[src/rtl/pe_work_counter_pkg.sv]
// Shared types and helpers for the PE work counter.
// State encoding, lane-width helper and saturating increment.
package pe_cnt_pkg;

  typedef enum logic [1:0] {
    IDLE,
    RUN,
    DONE
  } state_t;

  function automatic int lane_w(input int lanes);
    return $clog2(lanes);
  endfunction

  // Holds at the all-ones value of a w-bit counter.
  function automatic logic [31:0] sat_inc(
    input logic [31:0] v,
    input int          w
  );
    logic [31:0] top;
    top = 32'hFFFF_FFFF >> (32 - w);
    return (v >= top) ? v : v + 32'd1;
  endfunction

endpackage

[src/rtl/pe_work_counter_if.sv]
// Control/status bundle between PE_control and its work counter.
// stall_cnt exists only when PE_CNT_STALL_EN is defined.
interface pe_work_counter_if #(
  parameter int LANES = 4,
  parameter int S_W   = 4,
  parameter int P_W   = 4,
  parameter int Q_W   = 4,
  parameter int TOT_W = 16
);
  import pe_cnt_pkg::*;
  localparam int LANE_W = lane_w(LANES);

  logic              start;
  logic              en;
  logic              abort;
  logic [S_W-1:0]    cfg_s;
  logic [P_W-1:0]    cfg_p;
  logic [Q_W-1:0]    cfg_q;
  logic              busy;
  logic              done;
  logic              cfg_err;
  logic [LANE_W-1:0] lane_idx;
  logic [S_W-1:0]    s_idx;
  logic [P_W-1:0]    p_idx;
  logic [Q_W-1:0]    q_idx;
  logic [TOT_W-1:0]  total;
`ifdef PE_CNT_STALL_EN
  logic [TOT_W-1:0]  stall_cnt;
`endif

  modport master (
`ifdef PE_CNT_STALL_EN
    input  stall_cnt,
`endif
    output start, en, abort,
    output cfg_s, cfg_p, cfg_q,
    input  busy, done, cfg_err,
    input  lane_idx, s_idx, p_idx, q_idx,
    input  total
  );

  modport slave (
`ifdef PE_CNT_STALL_EN
    output stall_cnt,
`endif
    input  start, en, abort,
    input  cfg_s, cfg_p, cfg_q,
    output busy, done, cfg_err,
    output lane_idx, s_idx, p_idx, q_idx,
    output total
  );

endinterface

[src/rtl/pe_work_counter_wrap_cnt.sv]
// One loop index: counts to limit, wraps to 0 and carries out.
// Falling-edge state to match PE_control.
module pe_wrap_cnt #(
  parameter int W = 4
) (
  input  logic         clk,
  input  logic         clr,
  input  logic         inc,
  input  logic [W-1:0] limit,
  output logic [W-1:0] idx,
  output logic         at_max,
  output logic         carry
);

  assign at_max = (idx == limit);
  assign carry  = inc & at_max;

  always_ff @(negedge clk) begin
    if (clr)
      idx <= '0;
    else if (inc)
      idx <= at_max ? '0 : idx + 1'b1;
  end

endmodule

[src/rtl/pe_work_counter.sv]
// PE psum work counter: lane/S/P/Q indices, total, start/done handshake.
// Optional stall counter behind PE_CNT_STALL_EN.
module pe_work_counter
  import pe_cnt_pkg::*;
#(
  parameter int LANES = 4,
  parameter int S_W   = 4,
  parameter int P_W   = 4,
  parameter int Q_W   = 4,
  parameter int TOT_W = 16
) (
  input logic               clk,
  input logic               rst,
  pe_work_counter_if.slave  bus
);

  localparam int LANE_W = lane_w(LANES);
  localparam logic [LANE_W-1:0] LANE_MAX = LANE_W'(LANES - 1);

  state_t           state;
  logic             busy, done, cfg_err;
  logic [S_W-1:0]   s_lim;
  logic [P_W-1:0]   p_lim;
  logic [Q_W-1:0]   q_lim;
  logic [TOT_W-1:0] total;

  logic cfg_ok, accept, reject, count;
  logic last, step, fin, clr;
  logic l_max, s_max, p_max, q_max;
  logic l_cy, s_cy, p_cy, q_cy;

  assign cfg_ok = (|bus.cfg_s) & (|bus.cfg_p) & (|bus.cfg_q);
  assign accept = (state == IDLE) & bus.start & cfg_ok;
  assign reject = (state == IDLE) & bus.start & ~cfg_ok;
  assign count  = (state == RUN) & bus.en & ~bus.abort;
  assign last   = l_max & s_max & p_max & q_max;
  // Final count keeps indices parked at their maxima.
  assign step   = count & ~last;
  assign fin    = (count & last) | q_cy;
  assign clr    = rst | accept;

  pe_wrap_cnt #(.W(LANE_W)) u_lane (
    .clk(clk), .clr(clr), .inc(step), .limit(LANE_MAX),
    .idx(bus.lane_idx), .at_max(l_max), .carry(l_cy)
  );

  pe_wrap_cnt #(.W(S_W)) u_s (
    .clk(clk), .clr(clr), .inc(l_cy), .limit(s_lim),
    .idx(bus.s_idx), .at_max(s_max), .carry(s_cy)
  );

  pe_wrap_cnt #(.W(P_W)) u_p (
    .clk(clk), .clr(clr), .inc(s_cy), .limit(p_lim),
    .idx(bus.p_idx), .at_max(p_max), .carry(p_cy)
  );

  pe_wrap_cnt #(.W(Q_W)) u_q (
    .clk(clk), .clr(clr), .inc(p_cy), .limit(q_lim),
    .idx(bus.q_idx), .at_max(q_max), .carry(q_cy)
  );

`ifdef PE_CNT_STALL_EN
  logic [TOT_W-1:0] stall_cnt;
  assign bus.stall_cnt = stall_cnt;

  always_ff @(negedge clk) begin
    if (rst)
      stall_cnt <= '0;
    else if (accept)
      stall_cnt <= '0;
    else if (state == RUN && !bus.en && !bus.abort)
      stall_cnt <= TOT_W'(sat_inc(32'(stall_cnt), TOT_W));
  end
`endif

  always_ff @(negedge clk) begin
    if (rst) begin
      state   <= IDLE;
      busy    <= 1'b0;
      done    <= 1'b0;
      cfg_err <= 1'b0;
      total   <= '0;
      s_lim   <= '0;
      p_lim   <= '0;
      q_lim   <= '0;
    end else begin
      cfg_err <= reject;
      done    <= 1'b0;
      unique case (state)
        IDLE: begin
          if (accept) begin
            s_lim <= bus.cfg_s - 1'b1;
            p_lim <= bus.cfg_p - 1'b1;
            q_lim <= bus.cfg_q - 1'b1;
            total <= '0;
            busy  <= 1'b1;
            state <= RUN;
          end
        end
        RUN: begin
          if (bus.abort) begin
            busy  <= 1'b0;
            state <= IDLE;
          end else if (bus.en) begin
            total <= TOT_W'(sat_inc(32'(total), TOT_W));
            if (fin) begin
              busy  <= 1'b0;
              done  <= 1'b1;
              state <= DONE;
            end
          end
        end
        DONE: state <= IDLE;
        default: state <= IDLE;
      endcase
    end
  end

  assign bus.busy    = busy;
  assign bus.done    = done;
  assign bus.cfg_err = cfg_err;
  assign bus.total   = total;

endmodule

[src/flat_wrapper.sv]
// flat-port wrapper written by rule: the top's interface ports become plain ports
module pe_work_counter_flat import pe_cnt_pkg::*;
#(
  parameter int LANES = 4,
  parameter int S_W   = 4,
  parameter int P_W   = 4,
  parameter int Q_W   = 4,
  parameter int TOT_W = 16
)
  (clk, rst, bus_start, bus_en, bus_abort, bus_cfg_s, bus_cfg_p, bus_cfg_q, bus_busy, bus_done, bus_cfg_err, bus_lane_idx, bus_s_idx, bus_p_idx, bus_q_idx, bus_total);
  pe_work_counter_if #(.LANES(LANES), .S_W(S_W), .P_W(P_W), .Q_W(Q_W), .TOT_W(TOT_W)) bus_i ();
  input logic clk;
  input logic rst;
  input wire logic [$bits(bus_i.start)-1:0] bus_start;
  input wire logic [$bits(bus_i.en)-1:0] bus_en;
  input wire logic [$bits(bus_i.abort)-1:0] bus_abort;
  input wire logic [$bits(bus_i.cfg_s)-1:0] bus_cfg_s;
  input wire logic [$bits(bus_i.cfg_p)-1:0] bus_cfg_p;
  input wire logic [$bits(bus_i.cfg_q)-1:0] bus_cfg_q;
  output wire logic [$bits(bus_i.busy)-1:0] bus_busy;
  output wire logic [$bits(bus_i.done)-1:0] bus_done;
  output wire logic [$bits(bus_i.cfg_err)-1:0] bus_cfg_err;
  output wire logic [$bits(bus_i.lane_idx)-1:0] bus_lane_idx;
  output wire logic [$bits(bus_i.s_idx)-1:0] bus_s_idx;
  output wire logic [$bits(bus_i.p_idx)-1:0] bus_p_idx;
  output wire logic [$bits(bus_i.q_idx)-1:0] bus_q_idx;
  output wire logic [$bits(bus_i.total)-1:0] bus_total;
  assign bus_i.start = bus_start;
  assign bus_i.en = bus_en;
  assign bus_i.abort = bus_abort;
  assign bus_i.cfg_s = bus_cfg_s;
  assign bus_i.cfg_p = bus_cfg_p;
  assign bus_i.cfg_q = bus_cfg_q;
  assign bus_busy = bus_i.busy;
  assign bus_done = bus_i.done;
  assign bus_cfg_err = bus_i.cfg_err;
  assign bus_lane_idx = bus_i.lane_idx;
  assign bus_s_idx = bus_i.s_idx;
  assign bus_p_idx = bus_i.p_idx;
  assign bus_q_idx = bus_i.q_idx;
  assign bus_total = bus_i.total;
  pe_work_counter #(.LANES(LANES), .S_W(S_W), .P_W(P_W), .Q_W(Q_W), .TOT_W(TOT_W)) u_core (.clk(clk), .rst(rst), .bus(bus_i));
endmodule
[config.mk]
export PLATFORM = ihp-sg13g2
export DESIGN_NAME = pe_work_counter_flat
export DESIGN_NICKNAME = d
export VERILOG_FILES = /design/src/rtl/pe_work_counter_pkg.sv /design/src/rtl/pe_work_counter_if.sv /design/src/rtl/pe_work_counter_wrap_cnt.sv /design/src/rtl/pe_work_counter.sv /design/src/flat_wrapper.sv
export SDC_FILE = /design/constraint.sdc
export NUM_CORES = 1
export LEC_CHECK = 0
export ABC_AREA = 1
export ABC_CLOCK_PERIOD_IN_PS = 1800
export BUFFER_PORTS_ARGS = -buffer_cell sg13g2_buf_4
export CAP_MARGIN = 10
export CORE_MARGIN = 20
export CORE_UTILIZATION = 31
export CTS_CLUSTER_SIZE = 5
export DETAILED_ROUTE_END_ITERATION = 10
export SYNTH_ARGS = -nofsm -noshare
export SYNTH_HDL_FRONTEND = slang
export SYNTH_SLANG_ARGS = --single-unit
[constraint.sdc]
create_clock -name clk -period 1.8 [get_ports clk]
set_clock_uncertainty 0.2 [all_clocks]
set_input_delay 0.09 -clock clk [delete_from_list [all_inputs] [get_ports clk]]
set_output_delay 0.09 -clock clk [all_outputs]
set_load 0.03 [all_outputs]
### Word-level counts from Yosys, hierarchy flattened

Cells that the tools add are included.

* add/subtract/negate cells: 8
* order comparisons: 1
* equality and inequality tests: 11
* muxes and demuxes: 20
* bitwise logic cells: 23
* reductions and logical operators: 10

Operator list (number)
* 16-bit 2-to-1 mux: 4
* 16-bit one-hot mux with 2 select lines: 1
* 16-bit by 1-bit adder with 16-bit output, second input constant: 1
* 1-bit AND: 16
* 16-bit greater-or-equal comparator, second input constant: 1
* 4-bit OR reduction: 4
* 4-bit by 1-bit adder with 4-bit output, second input constant: 3
* 4-bit == test: 3
* 4-bit 2-to-1 mux: 3
* 4-bit by 1-bit subtractor with 4-bit output, second input constant: 3
* 2-bit 2-to-1 mux: 5
* 2-bit inequality test, second input constant: 3
* 1-bit 2-to-1 mux: 5
* 1-bit NOT: 5
* 5-bit AND reduction: 1
* 2-bit one-hot mux with 2 select lines: 1
* 4-bit AND reduction: 1
* 3-bit by 2-bit inequality test with 1-bit output, second input constant: 1
* 3-bit inequality test, second input constant: 1
* 3-bit AND reduction: 1
* 2-bit by 1-bit adder with 2-bit output, second input constant: 1
* 2-bit by 1-bit == test with 1-bit output, second input constant: 1
* 2-bit == test, second input constant: 1
* 2-bit logical NOT: 1
* other kinds (5): 6

* flip-flop bits (word level): 47
* output and inout bits: 33

### Depth between registers and ports, before layout

Gate-level depths: netlist of the first run.

* word-level depth: 15
* mapped depth: 14
* depth with buffers taken out: 14

### Modules after synthesis

A second synthesis of the first run with hierarchy kept.

* cell total of the unflattened synthesis: 334
* area total of the unflattened synthesis: 4891.6 µm²

By module, submodules not included
* pe_work_counter: times used 1, cells each 234, area an instance 3347.6 µm², seq. area each 1616.6 µm²
* pe_wrap_cnt at u_core.u_p ...: times used 3, cells each 27, area an instance 433.6 µm², seq. area each 196.0 µm²
* pe_wrap_cnt at u_core.u_lane: times used 1, cells each 19, area an instance 243.1 µm², seq. area each 98.0 µm²

==> results of run 1 <==
==> flip-flops by register name, summed over array words and instances, names as in the netlist <==
signal	flops
u_core.u_q.idx	4
u_core.u_p.idx	4
u_core.bus.cfg_err	1
u_core.bus.done	1
u_core.state	2
u_core.s_lim	4
u_core.q_lim	4
u_core.u_s.idx	4
u_core.bus.busy	1
u_core.bus.total	16
u_core.p_lim	4
u_core.u_lane.idx	2
==> per-stage QoR <==
stage | TNS [ns] | instances | setup WS, ns | utilization (%)
after floorplan | -6.73 | 364 | -0.306 | -
after global placement | -13.49 | 477 | -0.402 | 44.7
after detailed placement | -14.98 | 477 | -0.414 | 44.7
after CTS | -4.04 | 559 | -0.160 | 51.7
after global routing | -8.19 | 570 | -0.253 | 54.0
final | -5.67 | 570 | -0.183 | 54.0
==> layout by cell type (no fill, tap or decap), types with 7 or more instances in the layout <==
cell type,count
a21oi_1,15
nor2_1,26
o21ai_1,15
xor2_1,16
nand2_2,29
buf_8,32
xnor2_1,8
dfrbpq_2,22
dfrbpq_1,25
nand2_1,23
nor2_2,25
inv_1,71
tiehi,47
buf_4,40
inv_2,7
nand2b_1,7
nand3_1,25
a21oi_2,8
buf_1,86
nor3_2,13
==> report_power, final <==
part / switching (mW) / internal, mW / total (mW)
Clock: 0.375 / 0.267 / 0.643
Combinational: 0.193 / 0.231 / 0.424
Sequential: 0.0225 / 1.48 / 1.51
==> final cells by class <==
class	instances	share of cell area, %
clock buffer	9	1.69
clock inverter	48	3.37
inverter	32	2.55
multi-input combinational	228	30.7
sequential	47	30.2
tie	47	4.40
timing repair buffer	159	27.1
==> timing repair <==
item                       4_1_cts  5_1_grt
pin swaps                       18       21
setup buffers                   31       15
setup endpoints to repair       58       67
gates resized for setup         65       51
==> cell families (layout without fill, tap and decap cells) <==
| kind of cell | Yosys count | count (layout) |
|---|---|---|
| other cells | 1 | 47 |
| flops | 47 | 47 |
| xor+xnor | 24 | 24 |
| buf+inv | 42 | 248 |
| compound gates | 38 | 38 |
| simple gates | 166 | 166 |
==> metal layers <==
layer,GRT usage [%],up-vias,share of wire (%)
Metal1,-,1511,-
Metal2,13.8,1070,59
Metal3,7.84,36,39
Metal4,0,3,1.9
Metal5,0,-,0.25
==> path summary, 6_finish.rpt <==
kind,startpoint,end,cells past startpoint
hold reg to reg,u_core.bus.busy$_SDFFE_NP0P_,u_core.bus.busy$_SDFFE_NP0P_,2
setup / recovery,bus_abort,u_core.u_p.idx[2]$_SDFFE_NP0P_,12
setup reg to reg,u_core.bus.total[2]$_SDFFE_NP0P_,u_core.bus.total[6]$_SDFFE_NP0P_,13
hold / removal,u_core.bus.busy$_SDFFE_NP0P_,u_core.bus.busy$_SDFFE_NP0P_,2
==> tightest hold or removal path, delay by kind of cell (launching register included) <==
family,cells,cell delay (ns)
AND/OR/NAND/NOR,1,0.04
AO/OA/AOI/OAI,1,0.05
flip-flops,1,0.18
==> flow_summary.yaml, run 1 <==
outcome:
  outcome: "complete, but fails checks"
  failed_checks: "setup timing"
critical_path:
  cp_slowest_stage_delay_ns: 0.14
  critPathBufInv: 4
  cp.required_ns: 0.80
  r2r_slack_ns: -0.09
  cpMaxStageDelayCell: "and2_2"
  worst_ep_arrival_time_ns: 0.98
  cp-end-kind: "flip-flop"
  worstSetupPathType: "in -> reg"
  crit_family: "simple AND/OR/NAND/NOR gates"
  worstSetupStartpointType: "primary input"
  crit_chain: "buf_16 > nor3_2 > and2_2 > nand2_2 > nor2_2 > nand2_2 > inv_2 > nand3_1 > buf_1 > inv_2 > nor2_2 > nor3_2"
  worstPathMaxFanout: 4
sta:
  worst_pin_slew_ns: 0.322
  fin_ws_ns: -0.183
  finalSetupViolations: 44
  slew_headroom_pct: 87.1
  hold_violations: 0
  rsz0062_at_grt: "true"
  drv_slew: 0
  whs_ns: 0.105
  drv_fanout: 0
synth:
  syn_area_per_cell_sq_um: 14.7
  synth.area.mux_share_pct: 0
  yosysMostFrequentCell: "dfrbpq_1"
  synth_xor_area_share_pct: 7.43
  synth-compound-area-share_pct: 7.35
  synth_area_leaders: "dfrbpq_1 49%, nor2_1 6.7%, nand2_1 6.0%"
  synth.distinct_cells: 21
  synth_flop_cell: "dfrbpq_1"
  synth_top_area_cell: "dfrbpq_1"
  synth.top_cell.area_share_pct: 49.1
  ys_ff_latch: 47
  synth_seq_area_share_pct: 49.1
  synth_area_sq_um: 4690
  synthSimpleGateAreaFrac_pct: 30.4
  yosys-top-cells-count: "47 x dfrbpq_1, 43 x nor2_1, 39 x nand2_1, 33 x inv_1, 25 x nand3_1"
  synth_comb_area_leader: "simple AND/OR/NAND/NOR gates"
  synth-warning-count: 1
  syn_inst: 318
grt:
  grt_max_degree: 9
  grt_pass1_vias: 2665
  grt_antenna_before_repair: 0
  grt.overflow.total: 0
  grt_pass1_wl_um: 16000
  grtUsageTotal_pct: 5.24
pwr:
  p_total_mw: 2.57
  p_per_area_nw_per_um2: 332
  p_leak_nw: 467
  ir_worst_vdd_v: 0.00469
layout:
  synthToLayoutAreaGrowth_pct: 65.3
  antenna_cells: 0
  multi_input_area_sq_um: 2380
  layout-drive-gt1-share_pct: 34.2
  fill_cells: 829
  nNetsFinal: 588
  fin_area_sq_um: 7750
  layout.area.seq_sq_um: 2340
die:
  pin_count: 50
  fp.dieH_um: 163
  num_rows: 31
  die_area_sq_um: 26600
  n_tap_cell: 0
  coreArea_sq_um: 14300
  die_w_um: 163
  initial_core_util_pct: 32.7
clock_network:
  clock_latency_ns: 0.23
  htreeDepth: 3
  cts_tree: "built"
  cts_buffers: 9
  clock-sinks: 47
  clk_pin_slew_ns: 0.03
  root_buffer: "buf_4"
  cts.path.max_buffers: 2
  cts.hold.buffers_added: 0
place:
  routabilityCongestion: 0.501
  port_buffers: 49
  dp.final_hpwl_um: 7440
  post_dp_cell_area_sq_um: 6410
route:
  wirelength_um: 10300
  wire_per_inst_um: 18.0
  wl_metal3_um: 4030
  wl_metal4_um: 198
  drtIter0Drc: 90
  ant_nets: 0
  drc: 0
  vias: 2620
  wl_metal2_um: 6020
  dr.pass1.iters: 4
  vias_per_cell: 4.60
min_path:
  hp-class: "reg -> reg"
job:
  cap_violations: 0
No activity file was read; power rests on OpenSTA's default activity.
==> run 2, diff against run 1 <==
--- a/config.mk
+++ b/config.mk
@@ -10,9 +10,10 @@
 export BUFFER_PORTS_ARGS = -buffer_cell sg13g2_buf_4
 export CAP_MARGIN = 10
 export CORE_MARGIN = 20
-export CORE_UTILIZATION = 31
+export CORE_UTILIZATION = 24
 export CTS_CLUSTER_SIZE = 5
 export DETAILED_ROUTE_END_ITERATION = 10
+export PLACE_DENSITY_LB_ADDON = 0.08
 export SYNTH_ARGS = -nofsm -noshare
 export SYNTH_HDL_FRONTEND = slang
 export SYNTH_SLANG_ARGS = --single-unit
==> flow_summary.yaml, run 2 (synthesis gave the netlist of run 1 again) <==
clock_network:
  cts.hold.buffers_added: 0
  clk_pin_slew_ns: 0.03
  clock-sinks: 47
  cts_buffers: 9
  cts_tree: "built"
  htreeDepth: 3
  cts.path.max_buffers: 2
  clock_latency_ns: 0.21
  root_buffer: "buf_8"
critical_path:
  worstSetupStartpointType: "primary input"
  cp_slowest_stage_delay_ns: 0.14
  crit_family: "simple AND/OR/NAND/NOR gates"
  cp-end-kind: "flip-flop"
  cp-startpoint: "bus_abort"
  worst_ep_arrival_time_ns: 1.02
  crit_top_cell: "nand2_2"
  cpMaxStageDelayCell: "and2_2"
  worstReg2RegStart: "u_core.bus.total[0]$_SDFFE_NP0P_"
  reg2reg_depth: 15
  worstPathMaxFanout: 4
  cp.depth: 11
  cp.required_ns: 0.80
  worstSetupPathType: "in -> reg"
  r2r_end: "u_core.bus.total[13]$_SDFFE_NP0P_"
  crit_chain: "buf_16 > nor3_2 > and2_2 > nand2_2 > nor2_2 > nand2_2 > inv_2 > nand3_1 > nor2b_1 > xnor2_1 > nor2_1"
  r2r_slack_ns: -0.10
  critPathBufInv: 2
  worstSetupEndpoint: "u_core.u_p.idx[3]$_SDFFE_NP0P_"
sta:
  whs_ns: 0.107
  finalSetupViolations: 43
  setup_tns_ns: -5.53
  worst_pin_slew_ns: 0.280
  slew_headroom_pct: 88.8
  rsz0062_at_grt: "true"
  fin_ws_ns: -0.220
  drv_slew: 0
  drv_fanout: 0
  hold_violations: 0
grt:
  grt_pass1_vias: 2694
  grt_pass1_wl_um: 16000
  grt_antenna_before_repair: 0
  grt.overflow.total: 0
  grtUsageTotal_pct: 4.45
  grt_max_degree: 9
job:
  cap_violations: 0
outcome:
  failed_checks: "setup timing"
  outcome: "complete, but fails checks"
place:
  port_buffers: 49
  post_dp_cell_area_sq_um: 6440
  pre_cts_ws_ns: -0.455
  routabilityCongestion: 0.500
  dp_cells: 482
  dp.final_hpwl_um: 7830
layout:
  nNetsFinal: 582
  layout.area.seq_sq_um: 2340
  layout-drive-gt1-share_pct: 36.5
  final_cell_mix: "73 x inv_1, 72 x buf_1, 47 x tiehi"
  final_common_cell: "inv_1"
  multi_input_area_sq_um: 2410
  stdcell_count: 564
  synthToLayoutAreaGrowth_pct: 68.8
  top_register: "u_core.bus.total"
  largest_reg_flops: 16
  fill_cells: 1238
  utilization_pct: 41.8
  antenna_cells: 0
  fin_area_sq_um: 7920
die:
  initial_core_util_pct: 24.8
  n_tap_cell: 0
  die_area_sq_um: 32300
  coreArea_sq_um: 18900
  num_rows: 36
  pin_count: 50
  fp.dieH_um: 180
  die_w_um: 180
pwr:
  p_leak_nw: 739
  ir_worst_vdd_v: 0.00658
  p_total_mw: 2.81
  p_per_area_nw_per_um2: 355
route:
  dr.pass1.iters: 4
  drtIter0Drc: 92
  vias_per_cell: 4.45
  ant_nets: 0
  wl_metal2_um: 5550
  wirelength_um: 10300
  drc: 0
  vias: 2509
  wl_metal3_um: 4720
  wire_per_inst_um: 18.2
  wl_metal4_um: 8
min_path:
  hp-class: "reg -> reg"
## run 2: report_power, final
group	internal, mW	switching, mW
Sequential	1.48	0.0231
Combinational	0.247	0.194
Clock	0.452	0.410
## run 2: worst reg2reg max path: stages (launching register included)
cell      delay [ns]
dfrbpq_2        0.20
nand2_2         0.06
nor3_2          0.13
nand4_1         0.14
buf_4           0.12
nor3_2          0.09
nand4_1         0.10
buf_2           0.11
nor3_2          0.08
nand3_1         0.10
nand2_2         0.05
nand2_2         0.13
buf_2           0.12
buf_8           0.08
nand2_2         0.03
a21oi_2         0.04
## run 2: worst min path at each step
stage	start	to	slack, ns	cells after the start
floorplan	u_core.q_lim[3]$_SDFFE_NP0P_	u_core.q_lim[3]$_SDFFE_NP0P_	0.09	2
finish	u_core.bus.busy$_SDFFE_NP0P_	u_core.bus.busy$_SDFFE_NP0P_	0.11	2
global route	u_core.u_p.idx[1]$_SDFFE_NP0P_	u_core.u_p.idx[1]$_SDFFE_NP0P_	0.14	2
CTS	u_core.bus.busy$_SDFFE_NP0P_	u_core.bus.busy$_SDFFE_NP0P_	0.11	2
global placement	u_core.bus.total[8]$_SDFFE_NP0P_	u_core.bus.total[8]$_SDFFE_NP0P_	0.11	2
detailed placement	u_core.bus.busy$_SDFFE_NP0P_	u_core.bus.busy$_SDFFE_NP0P_	0.10	2
## run 2: area by class of cell
type | count | area share (%)
clock buffers | 9 | 2.68
clock inverters | 48 | 3.30
inverters | 32 | 2.50
multi-input cells | 228 | 30.5
flip-flops and latches | 47 | 29.5
tie cells | 47 | 4.31
repair buffers | 153 | 27.2
## run 2: timing repair
action | 4_1_cts | 5_1_grt
pin swaps | 27 | 17
hold endpoints to repair | 0 | 0
endpoints found under the setup margin | 53 | 64
cloned | 0 | 0
setup buffers | 33 | 12
resized for setup | 74 | 57
## run 2: per-layer routing
layer   up-vias  part of all wire [%]  GRT usage (%)
Metal1     1505                     -              -
Metal5        -                     0              0
Metal3        4                    46           7.82
Metal4        0                 0.078              0
Metal2     1000                    54           10.2
